--- config.mk ---
export PLATFORM = asap7
export DESIGN_NAME = multicycle_control
export DESIGN_NICKNAME = d
export VERILOG_FILES = /design/src/rtl/multicycle_control.sv
export SDC_FILE = /design/constraint.sdc
export NUM_CORES = 1
export LEC_CHECK = 0
export ABC_AREA = 1
export CAP_MARGIN = 5
export CORE_MARGIN = 1.2
export CORE_UTILIZATION = 40
export CORNER = TC
export DETAILED_ROUTE_END_ITERATION = 8
export DONT_BUFFER_PORTS = 1
export GPL_ROUTABILITY_DRIVEN = 1
export PLACE_DENSITY = 0.53
export RECOVER_POWER = 100
export SLEW_MARGIN = 20
export SYNTH_ARGS = -nofsm -noshare
export SYNTH_HDL_FRONTEND = slang
export SYNTH_SLANG_ARGS = --single-unit
--- constraint.sdc ---
# times in ps, capacitances in fF
create_clock -name clk -period 247 [get_ports clk]
set_input_delay 24.7 -clock clk [delete_from_list [all_inputs] [get_ports clk]]
set_output_delay 24.7 -clock clk [all_outputs]
set_load 3 [all_outputs]
--- src/rtl/multicycle_control.sv ---
// Multicycle MIPS control FSM: sequences fetch/decode/execute and drives the
// datapath mux selects, write enables and ALUControl for each state.
module multicycle_control #(
  parameter bit SUPPORT_ADDI = 1'b1,
  parameter bit SUPPORT_J    = 1'b1
) (
  input  logic       clk,
  input  logic       reset,
  input  logic [5:0] op,
  input  logic [5:0] funct,
  input  logic       zero,
  output logic       IorD,
  output logic       MemWrite,
  output logic       IRWrite,
  output logic       RegDst,
  output logic       MemtoReg,
  output logic       RegWrite,
  output logic       ALUSrcA,
  output logic [1:0] ALUSrcB,
  output logic [2:0] ALUControl,
  output logic [1:0] PCSrc,
  output logic       PCEn,
  output logic       illegal,
  output logic [3:0] state
);

  typedef enum logic [3:0] {
    FETCH   = 4'd0,
    DECODE  = 4'd1,
    MEMADR  = 4'd2,
    MEMRD   = 4'd3,
    MEMWB   = 4'd4,
    MEMWR   = 4'd5,
    EXECUTE = 4'd6,
    ALUWB   = 4'd7,
    BRANCH  = 4'd8,
    ADDIEX  = 4'd9,
    ADDIWB  = 4'd10,
    JUMP    = 4'd11
  } state_t;

  localparam logic [5:0] OP_RTYPE = 6'b000000;
  localparam logic [5:0] OP_J     = 6'b000010;
  localparam logic [5:0] OP_BEQ   = 6'b000100;
  localparam logic [5:0] OP_ADDI  = 6'b001000;
  localparam logic [5:0] OP_LW    = 6'b100011;
  localparam logic [5:0] OP_SW    = 6'b101011;

  state_t state_q, state_d;

  always_ff @(posedge clk) begin
    if (reset) state_q <= FETCH;
    else       state_q <= state_d;
  end

  assign state = state_q;

  always_comb begin
    state_d    = FETCH;
    IorD       = 1'b0;
    MemWrite   = 1'b0;
    IRWrite    = 1'b0;
    RegDst     = 1'b0;
    MemtoReg   = 1'b0;
    RegWrite   = 1'b0;
    ALUSrcA    = 1'b0;
    ALUSrcB    = 2'b00;
    ALUControl = 3'b000;
    PCSrc      = 2'b00;
    PCEn       = 1'b0;
    illegal    = 1'b0;
    case (state_q)
      FETCH: begin
        IRWrite = 1'b1;
        ALUSrcB = 2'b01;
        PCEn    = 1'b1;
        state_d = DECODE;
      end
      DECODE: begin
        // Branch target is precomputed here so BRANCH only needs the compare.
        ALUSrcB = 2'b11;
        case (op)
          OP_LW, OP_SW: state_d = MEMADR;
          OP_RTYPE:     state_d = EXECUTE;
          OP_BEQ:       state_d = BRANCH;
          OP_ADDI: begin
            if (SUPPORT_ADDI) state_d = ADDIEX;
            else              illegal = 1'b1;
          end
          OP_J: begin
            if (SUPPORT_J) state_d = JUMP;
            else           illegal = 1'b1;
          end
          default: illegal = 1'b1;
        endcase
      end
      MEMADR: begin
        ALUSrcA = 1'b1;
        ALUSrcB = 2'b10;
        state_d = (op == OP_SW) ? MEMWR : MEMRD;
      end
      MEMRD: begin
        IorD    = 1'b1;
        state_d = MEMWB;
      end
      MEMWB: begin
        RegWrite = 1'b1;
        MemtoReg = 1'b1;
      end
      MEMWR: begin
        IorD     = 1'b1;
        MemWrite = 1'b1;
      end
      EXECUTE: begin
        ALUSrcA = 1'b1;
        case (funct)
          6'b100000: ALUControl = 3'b000;
          6'b100010: ALUControl = 3'b001;
          6'b100100: ALUControl = 3'b010;
          6'b100101: ALUControl = 3'b011;
          default:   ALUControl = 3'b111;
        endcase
        state_d = ALUWB;
      end
      ALUWB: begin
        RegWrite = 1'b1;
        RegDst   = 1'b1;
      end
      BRANCH: begin
        ALUSrcA    = 1'b1;
        ALUControl = 3'b001;
        PCSrc      = 2'b01;
        PCEn       = zero;
      end
      ADDIEX: begin
        ALUSrcA = 1'b1;
        ALUSrcB = 2'b10;
        state_d = ADDIWB;
      end
      ADDIWB: begin
        RegWrite = 1'b1;
      end
      JUMP: begin
        PCSrc = 2'b10;
        PCEn  = 1'b1;
      end
      default: state_d = FETCH;
    endcase
  end

endmodule

==> results of run 1 <==
-- logic make-up after synthesis --
kind of cell	after synthesis
AO/OA/AOI/OAI	17
buffers and inverters	24
flip-flops	4
AND/OR/NAND/NOR	59
-- cell type report --
type,count,area share
flip-flops and latches,4,0.08798
well taps,36,0.07725
inverters,20,0.08691
multi-input cells,76,0.5815
repair buffers,22,0.1502
clock buffers,3,0.01609
-- per-stage QoR --
stage | hold WS (ps) | cell area [µm²] | power, µW | utilization
after floorplan | 39.20 | 10.96 | 46.78 | -
after global placement | 41.63 | 12.16 | 46.66 | 0.4826
after detailed placement | 41.59 | 12.16 | 46.84 | 0.4826
after CTS | 3.593 | 12.82 | 68.94 | 0.5087
after global routing | 5.761 | 13.59 | 76.14 | 0.5394
final | 4.297 | 13.59 | 72.78 | 0.5394
-- routing by layer --
metal | GRT usage | up-vias | part of all wire
M5 | 0.03109 | 0 | 0.072
M4 | 0.01764 | 17 | 0.10
M7 | 0 | - | 0
M1 | - | 363 | -
M6 | 0 | 0 | 0
M2 | 0.1035 | 432 | 0.38
M3 | 0.08752 | 57 | 0.44
-- critical path: stages, from the launching register on --
cell and delay [ps]:
DFFHQNx2 73, BUFx6f 26, NAND2x2 13, NOR2x2 12
OA21x2 25, OAI21x1 19, NAND2x2 22
-- repair_timing --
action / 4_1_cts / 5_1_grt
pin swaps: 2 / 8
setup endpoints to repair: 6 / 7
gates resized for setup: 2 / 4
hold endpoints to repair: 0 / 0
setup buffers: 4 / 7
-- Yosys cell counts, types with 2 or more instances --
| library cell | count |
|---|---|
| AO21x1 | 5 |
| AND3x1 | 6 |
| NAND2x1 | 9 |
| NAND3x1 | 3 |
| DFFHQNx1 | 4 |
| INVx2 | 3 |
| BUFx12f | 2 |
| OR3x1 | 5 |
| AOI21x1 | 9 |
| INVx1 | 13 |
| AND2x2 | 4 |
| NOR3x1 | 2 |
| NOR2x1 | 22 |
| AND2x4 | 2 |
| BUFx6f | 2 |
| OAI21x1 | 2 |
| NAND2x2 | 5 |
-- report_power, final --
part	internal (µW)	leakage (µW)	switching (µW)
sequential	20.5	0.000991	1.48
clock	12.2	0.000205	7.72
combinational	13.2	0.0132	17.7
total	45.8	0.0144	26.9
-- worst max-delay path by stage --
stage,cells after the start,from,endpoint
2_1_floorplan,7,state[2]$_SDFF_PP0_,ALUControl[0]
3_3_place_gp,6,state[0]$_SDFF_PP0_,illegal
3_5_place_dp,4,state[0]$_SDFF_PP0_,PCEn
4_1_cts,6,state[2]$_SDFF_PP0_,ALUControl[0]
5_1_grt,6,state[2]$_SDFF_PP0_,ALUControl[0]
6_report,6,state[0]$_SDFF_PP0_,ALUControl[0]
==> impl_metrics.json, run 1 <==
{
  "min_from": "reset",
  "dieArea_um2": 58.29,
  "reg2reg_from": "state[0]$_SDFF_PP0_",
  "grt_overflow": 0,
  "r2r_cells": 8,
  "slew_violations": 0,
  "h-tree-depth": 1,
  "numCtsBuffers": 3,
  "worst_r2r_endpoint": "state[2]$_SDFF_PP0_",
  "grt_max_degree": 9,
  "vias_per_cell": 5.398,
  "synth.largest_area_cell": "NOR2x1",
  "gp_congestion": 0.4893,
  "r2r_slack_ps": 26,
  "status": "finished with violations",
  "area_growth_pct": 23.94,
  "dp_hpwl_um": 192.9,
  "hold_viol": 0,
  "drive_gt1_frac": 0.4080,
  "synth_compound_area_frac": 0.1662,
  "post_cts_hold_buffer_count": 0,
  "cp.required_ps": 222,
  "fin_nets": 142,
  "grt_pass1_wl_um": 370,
  "portBuffers": 0,
  "num_vias": 869,
  "worstPathMaxFanout": 4,
  "io_pins": 35,
  "largest_reg_flops": 4,
  "placement_rows": 18,
  "hold_end": "state[0]$_SDFF_PP0_",
  "clockBufferDepth": 2,
  "drt_iter0_drc": 4,
  "synthAdderAreaFrac": 0,
  "vdd.ir_drop.worst_mv": 2.357,
  "syn_area_per_cell_um2": 0.1054,
  "yosysSeqAreaShare": 0.1064,
  "final_common_cell": "NOR2x1",
  "die_w_um": 7.635,
  "p_leak_uw": 0.01442,
  "start_util": 0.4352,
  "m3_length_um": 98,
  "antenna-diode-count": 0,
  "drc": 0,
  "synth_comb_area_leader": "simple AND/OR/NAND/NOR gates",
  "m2Wirelength_um": 83,
  "yosys_register_bits": 4,
  "grt_pass1_vias": 864,
  "wl_per_cell_um": 1.373,
  "period_needed_ps": 250.0,
  "async_flop_share": 0,
  "relSlewSlack": 0.8502,
  "drv_cap": 0,
  "violations": "negative setup slack",
  "setup_viol": 3,
  "cp.arrival_ps": 225,
  "cp-end-kind": "output port",
  "clkSlewWorstSetupHoldPaths_ps": 10,
  "fin_crit_sh": 1.012,
  "wl_um": 221,
  "placed_cells": 147,
  "dr.pass1.iters": 2,
  "pwr_density_cell_mw_per_mm2": 5356,
  "netlist_instances": 104,
  "clock_latency_ps": 34,
  "synth_xor_area_frac": 0,
  "hold_depth": 3,
  "ys_types": 23,
  "dieHeight_um": 7.635,
  "yosysWarnings": 1,
  "setup_tns_ps": -6.019,
  "cts_sinks": 4,
  "hold_class": "input pin to register",
  "wl_m4_um": 22,
  "root_buffer": "BUFx2",
  "final_cell_mix": "21 x NOR2x1, 20 x BUFx3, 12 x INVx1, 9 x AOI21x1, 9 x NAND2x1",
  "dp_slack_ps": 15.61,
  "synth_top_area_frac": 0.1755,
  "synth-simple-area-share": 0.5465,
  "max_freq_mhz": 4001,
  "regArea_um2": 1.196,
  "grt.total_usage": 0.04869,
  "worstMarginPinSlew_ps": 47.93,
  "critical_path_class": "register to output port",
  "fin_ws_ps": -2.963,
  "core_area_um2": 25.19,
  "multiInputGateArea_um2": 7.902,
  "finClkSkew_ps": 1.080,
  "ant_nets": 0,
  "nFillCells": 165,
  "synth_ff_type": "DFFHQNx1",
  "rsz0062_at_grt": "true",
  "stdcell_count": 161,
  "cts_tree": "done",
  "critPathLaunchType": "register",
  "synth_area_um2": 10.96,
  "synth_nets": 119,
  "synth_area_leaders": "NOR2x1 18%, DFFHQNx1 11%, AOI21x1 9.6%"
}
Power figures use the tool's default switching activity.
==> run 2: changes to the inputs <==
--- a/config.mk
+++ b/config.mk
@@ -5,7 +5,6 @@
 export SDC_FILE = /design/constraint.sdc
 export NUM_CORES = 1
 export LEC_CHECK = 0
-export ABC_AREA = 1
 export CAP_MARGIN = 5
 export CORE_MARGIN = 1.2
 export CORE_UTILIZATION = 40
==> run 2 against run 1 <==
The run now ends clean. Sequential share of layout area increased by 2.7 points. Synthesized cell count decreased by 21%. Synthesized area decreased by 24%. Hold slack improved by 9.1 ps. Clock power about the same. Clock skew increased by 0.29 ps. Combinational power decreased by 25%. Sequential cell count unchanged. Register-to-register slack improved by 11 ps. Sequential power decreased by 3%. Via count decreased by 8.3%. Critical path type unchanged. Largest power group unchanged. Highest routed layer unchanged.
==> impl_metrics.json, run 2 <==
{
  "status": "finished clean",
  "drv_cap": 0,
  "largest_reg_flops": 4,
  "grt_pass1_wl_um": 332,
  "clockBufferDepth": 2,
  "yosys_register_bits": 4,
  "fin_nets": 109,
  "wl_um": 203,
  "worstMarginPinSlew_ps": 54.34,
  "synth_top_area_frac": 0.1404,
  "drc": 0,
  "grt_max_degree": 16,
  "cp.required_ps": 222,
  "yosysSeqAreaShare": 0.1404,
  "synth.largest_area_cell": "DFFHQNx1",
  "placement_rows": 16,
  "final_common_cell": "BUFx3",
  "critical_path_class": "register to output port",
  "ant_nets": 0,
  "ys_types": 24,
  "root_buffer": "BUFx2",
  "h-tree-depth": 1,
  "yosysWarnings": 1,
  "hold_viol": 0,
  "finClkSkew_ps": 1.369,
  "setup_viol": 0,
  "numCtsBuffers": 3,
  "cp-end-kind": "output port",
  "dr.pass1.iters": 2,
  "netlist_instances": 82,
  "dieArea_um2": 48.41,
  "r2r_cells": 5,
  "grt_overflow": 0,
  "area_growth_pct": 22.45,
  "antenna-diode-count": 0,
  "async_flop_share": 0,
  "final_cell_mix": "12 x BUFx3, 8 x INVx1, 7 x AND2x2, 7 x NAND2x1",
  "hold_end": "state[3]$_SDFF_PP0_",
  "slew_violations": 0,
  "hold_depth": 2,
  "relSlewSlack": 0.8302,
  "yosys-top-cells-count": "10 x INVx1, 7 x AND2x2, 7 x AO21x1, 7 x NAND2x1, 6 x OR3x1",
  "dieHeight_um": 6.958,
  "gp_congestion": 0.4817,
  "grt.total_usage": 0.05169,
  "nFillCells": 136,
  "wl_per_cell_um": 1.637,
  "critPathLaunchType": "register",
  "reg2reg_from": "state[2]$_SDFF_PP0_",
  "portBuffers": 0,
  "dp_hpwl_um": 165.2,
  "synth.most_common_cell": "INVx1",
  "drive_gt1_frac": 0.4239,
  "clock_latency_ps": 34,
  "utilization": 0.5256,
  "startpoint": "state[2]$_SDFF_PP0_",
  "cp.arrival_ps": 215,
  "pwr_density_cell_mw_per_mm2": 6346,
  "multiInputGateArea_um2": 6.197,
  "synth_ff_type": "DFFHQNx1",
  "synth_area_um2": 8.311,
  "io_pins": 35,
  "setup_tns_ps": 0,
  "die_w_um": 6.958,
  "min_from": "reset",
  "fin_crit_sh": 0.9723,
  "max_freq_mhz": 4164,
  "cts_sinks": 4,
  "syn_area_per_cell_um2": 0.1014,
  "vdd.ir_drop.worst_mv": 2.384,
  "r2r_slack_ps": 37,
  "period_needed_ps": 240.2,
  "hold_class": "input pin to register",
  "worstPathMaxFanout": 13,
  "drt_iter0_drc": 12,
  "regArea_um2": 1.166,
  "p_leak_uw": 0.01042,
  "synth_area_leaders": "DFFHQNx1 14%, AND2x2 7.4%, AO21x1 7.4%",
  "cts_tree": "done",
  "vias_per_cell": 6.427,
  "start_util": 0.4292,
  "clkSlewWorstSetupHoldPaths_ps": 10,
  "num_vias": 797,
  "core_area_um2": 19.36,
  "post_cts_hold_buffer_count": 0,
  "worst_r2r_endpoint": "state[1]$_SDFF_PP0_",
  "grt_pass1_vias": 784,
  "p_total_uw": 64.58,
  "synth_nets": 97
}
-- run 2: how the worst max path moves through the flow --
stage,end,slack (ps)
after floorplan,PCEn,36
after global placement,RegWrite,35
after detailed placement,RegWrite,34
after CTS,RegWrite,3
after global routing,illegal,-0.02
final,illegal,7
-- run 2: area by class of cell --
class	instances	share of cell area
multi-input cells	62	0.6089
repair buffers	13	0.1175
flip-flops and latches	4	0.1146
well taps	32	0.09169
inverters	10	0.04585
clock buffers	3	0.02149
-- run 2: layer usage --
metal	routed length, µm	GRT usage
M4	25	0.02462
M3	91	0.1010
M5	18	0.03397
M2	68	0.09478
M7	0	0
M6	0	0
-- run 2: worst max-delay path, cell delays in order (launching register included) --
cell and delay [ps]:
DFFHQNx1 64, BUFx3 37, AND4x1 35, AND4x1 44
-- run 2: repair_timing --
item | in CTS | in global routing
gates resized for setup | 1 | 3
endpoints found under the setup margin | 1 | 2
setup buffers | 2 | 1
-- run 2: stage by stage --
step / cells / instance area, µm² / setup WS (ps) / hold WS [ps]
floorplan: 82 / 8.311 / 35.56 / 44.90
global placement: 118 / 9.594 / 34.89 / 48.46
detailed placement: 118 / 9.594 / 34.40 / 49.22
CTS: 123 / 10.00 / 3.435 / 11.75
global route: 124 / 10.18 / -0.02123 / 12.29
finish: 124 / 10.18 / 6.841 / 13.36
-- run 2: power by group --
group / internal [µW] / leakage, µW / switching (µW) / total (µW)
Combinational: 11.4 / 0.00933 / 11.9 / 23.3
Sequential: 20.3 / 0.000886 / 0.865 / 21.2
Clock: 12.2 / 0.000205 / 7.83 / 20.1
-- run 2: cell families (layout without fill, tap and decap cells) --
| family | Yosys count | after routing | synth area share |
|---|---|---|---|
| buf+inv | 16 | 26 | 0.1158 |
| compound gates | 18 | 18 | 0.2316 |
| simple gates | 41 | 41 | 0.4544 |
| flops | 4 | 4 | 0.1404 |
| xor+xnor | 3 | 3 | 0.05789 |
==> run 3: changes to the inputs <==
--- a/config.mk
+++ b/config.mk
@@ -12,7 +12,7 @@
 export DETAILED_ROUTE_END_ITERATION = 8
 export DONT_BUFFER_PORTS = 1
 export GPL_ROUTABILITY_DRIVEN = 1
-export PLACE_DENSITY = 0.53
+export PLACE_DENSITY = 0.57
 export RECOVER_POWER = 100
 export SLEW_MARGIN = 20
 export SYNTH_ARGS = -nofsm -noshare
==> run 3 against run 2 <==
Clock-buffer cell count did not move. Critical path depth rose by 1. Via count rose by 2.6%. First-iteration DRC count rose to 3.4 times the previous value. Cell count rose by 4.8%. Wire length rose by 6.9%. Maximum frequency fell by 1.3%. Hold slack barely moved. Critical path type unchanged. Largest cell class unchanged.
==> impl_metrics.json, run 3 (synthesis gave the netlist of run 2 again) <==
{
  "status": "finished clean",
  "setup_viol": 0,
  "utilization": 0.5557,
  "fin_nets": 115,
  "io_pins": 35,
  "slew_violations": 0,
  "clkSlewWorstSetupHoldPaths_ps": 12,
  "dieHeight_um": 6.958,
  "period_needed_ps": 243.4,
  "vias_per_cell": 6.292,
  "grt_max_degree": 15,
  "final_common_cell": "BUFx3",
  "r2r_cells": 5,
  "area_growth_pct": 29.47,
  "final_cell_mix": "17 x BUFx3, 8 x INVx1, 7 x NAND2x1, 7 x AO21x1",
  "hold_class": "input pin to register",
  "fin_crit_sh": 0.9852,
  "worstPathCellList": "BUFx3 -> OA211x2 -> AO21x1 -> AND2x4",
  "critPathBufInv": 1,
  "relSlewSlack": 0.8231,
  "p_leak_uw": 0.01146,
  "design_area_um2": 10.76,
  "grt_pass1_wl_um": 333,
  "drive_gt1_frac": 0.4694,
  "grt.total_usage": 0.05288,
  "grt-busiest-layer": "M3",
  "drt_iter0_drc": 41,
  "portBuffers": 0,
  "placement_rows": 16,
  "cp.arrival_ps": 219,
  "dr.pass1.iters": 2,
  "h-tree-depth": 1,
  "startpoint": "state[0]$_SDFF_PP0_",
  "antenna-diode-count": 0,
  "clockBufferDepth": 2,
  "cpPeakStageDelay_ps": 65,
  "wl_um": 217,
  "critical-path-slowest-cell": "DFFHQNx1",
  "cts_tree": "done",
  "dp_hpwl_um": 173,
  "largest_reg_flops": 4,
  "use_m3": 0.1036,
  "wl_per_cell_um": 1.669,
  "pwr_density_cell_mw_per_mm2": 6347,
  "die_w_um": 6.958,
  "grt_use_m4": 0.03056,
  "max_freq_mhz": 4109,
  "cp.depth": 4,
  "worstMarginPinSlew_ps": 56.62,
  "r2r_slack_ps": 19,
  "cpLargestDelayFamily": "flip-flops",
  "setup_tns_ps": 0,
  "dieArea_um2": 48.41,
  "grtUsagem2": 0.09709,
  "critical_path_class": "register to output port",
  "num_vias": 818,
  "cp.required_ps": 222,
  "placed_cells": 118,
  "root_buffer": "BUFx2",
  "core_area_um2": 19.36,
  "placed_area_um2": 9.594,
  "rsz0062_at_grt": "true",
  "hold_viol": 0,
  "worst_r2r_endpoint": "state[1]$_SDFF_PP0_",
  "critPathLaunchType": "register",
  "grt_pass1_vias": 797,
  "drc": 0,
  "worstPathMaxFanout": 6,
  "endpoint": "PCEn",
  "start_util": 0.4292,
  "ant_nets": 0,
  "grt_overflow": 0,
  "numCtsBuffers": 3,
  "finClkSkew_ps": 2.196,
  "gp_congestion": 0.4843,
  "vdd.ir_drop.worst_mv": 2.310,
  "reg2reg_from": "state[2]$_SDFF_PP0_",
  "drv_cap": 0,
  "cp-end-kind": "output port",
  "stdcell_count": 130,
  "cts_sinks": 4,
  "clock_latency_ps": 35
}
==> run 3: cell types whose count changed in the layout (fill, tap and decap cells not counted), sizes merged <==
cell | before | now
BUF | 16 | 22
==> run 3: area by class of cell <==
cell class / count / area, µm²
Clock buffer: 3 / 0.2187
Fill cell: 127 / 8.602
Inverter: 10 / 0.4666
Multi-Input combinational cell: 62 / 6.240
Sequential cell: 4 / 1.196
Tap cell: 32 / 0.9331
Timing Repair Buffer: 19 / 1.706
==> run 3: stage by stage <==
stage          setup slack [ps]  power, µW  hold WS, ps
2_1_floorplan             35.56      41.56        44.90
3_3_place_gp              24.03      44.19        49.16
3_5_place_dp              23.73      44.19        49.03
4_1_cts                   2.610      64.91        12.23
5_1_grt                 -0.8572      70.32        12.15
6_report                  3.649      68.30        13.36
==> run 3: layer usage <==
layer / routed length (µm) / vias up / part of all wire
M5: 14 / 0 / 0.065
M2: 75 / 414 / 0.35
M3: 98 / 65 / 0.45
M4: 27 / 19 / 0.12
M1: - / 320 / -
M6: 0 / 0 / 0
M7: 0 / - / 0
==> run 3: worst register-to-register path, stage delays in order (launching register included) <==
cell and delay, ps:
DFFHQNx2 68, BUFx3 25, NAND2x1 8, OR5x1 54, AO32x1 35, OA211x2 31
==> run 3: worst min-delay path by stage <==
stage / from / endpoint / slack, ps / cells after the start
2_1_floorplan: reset / state[3]$_SDFF_PP0_ / 45 / 2
3_3_place_gp: reset / state[3]$_SDFF_PP0_ / 49 / 2
3_5_place_dp: reset / state[3]$_SDFF_PP0_ / 49 / 2
4_1_cts: reset / state[3]$_SDFF_PP0_ / 12 / 2
5_1_grt: reset / state[3]$_SDFF_PP0_ / 12 / 2
6_report: reset / state[3]$_SDFF_PP0_ / 13 / 2
==> run 3: what timing repair did <==
item,4_1_cts,5_1_grt
gates cloned,0,0
hold buffers,0,0
pin swaps,0,1
setup buffers,2,7
endpoints found under the setup margin,7,4
resized for setup,4,1
==> run 3: power breakdown <==
part	total (µW)	internal (µW)	switching, µW
clock	20.5	12.2	8.29
sequential	21.5	20.4	1.15
combinational	26.3	13.7	12.5
total	68.3	46.3	22.0
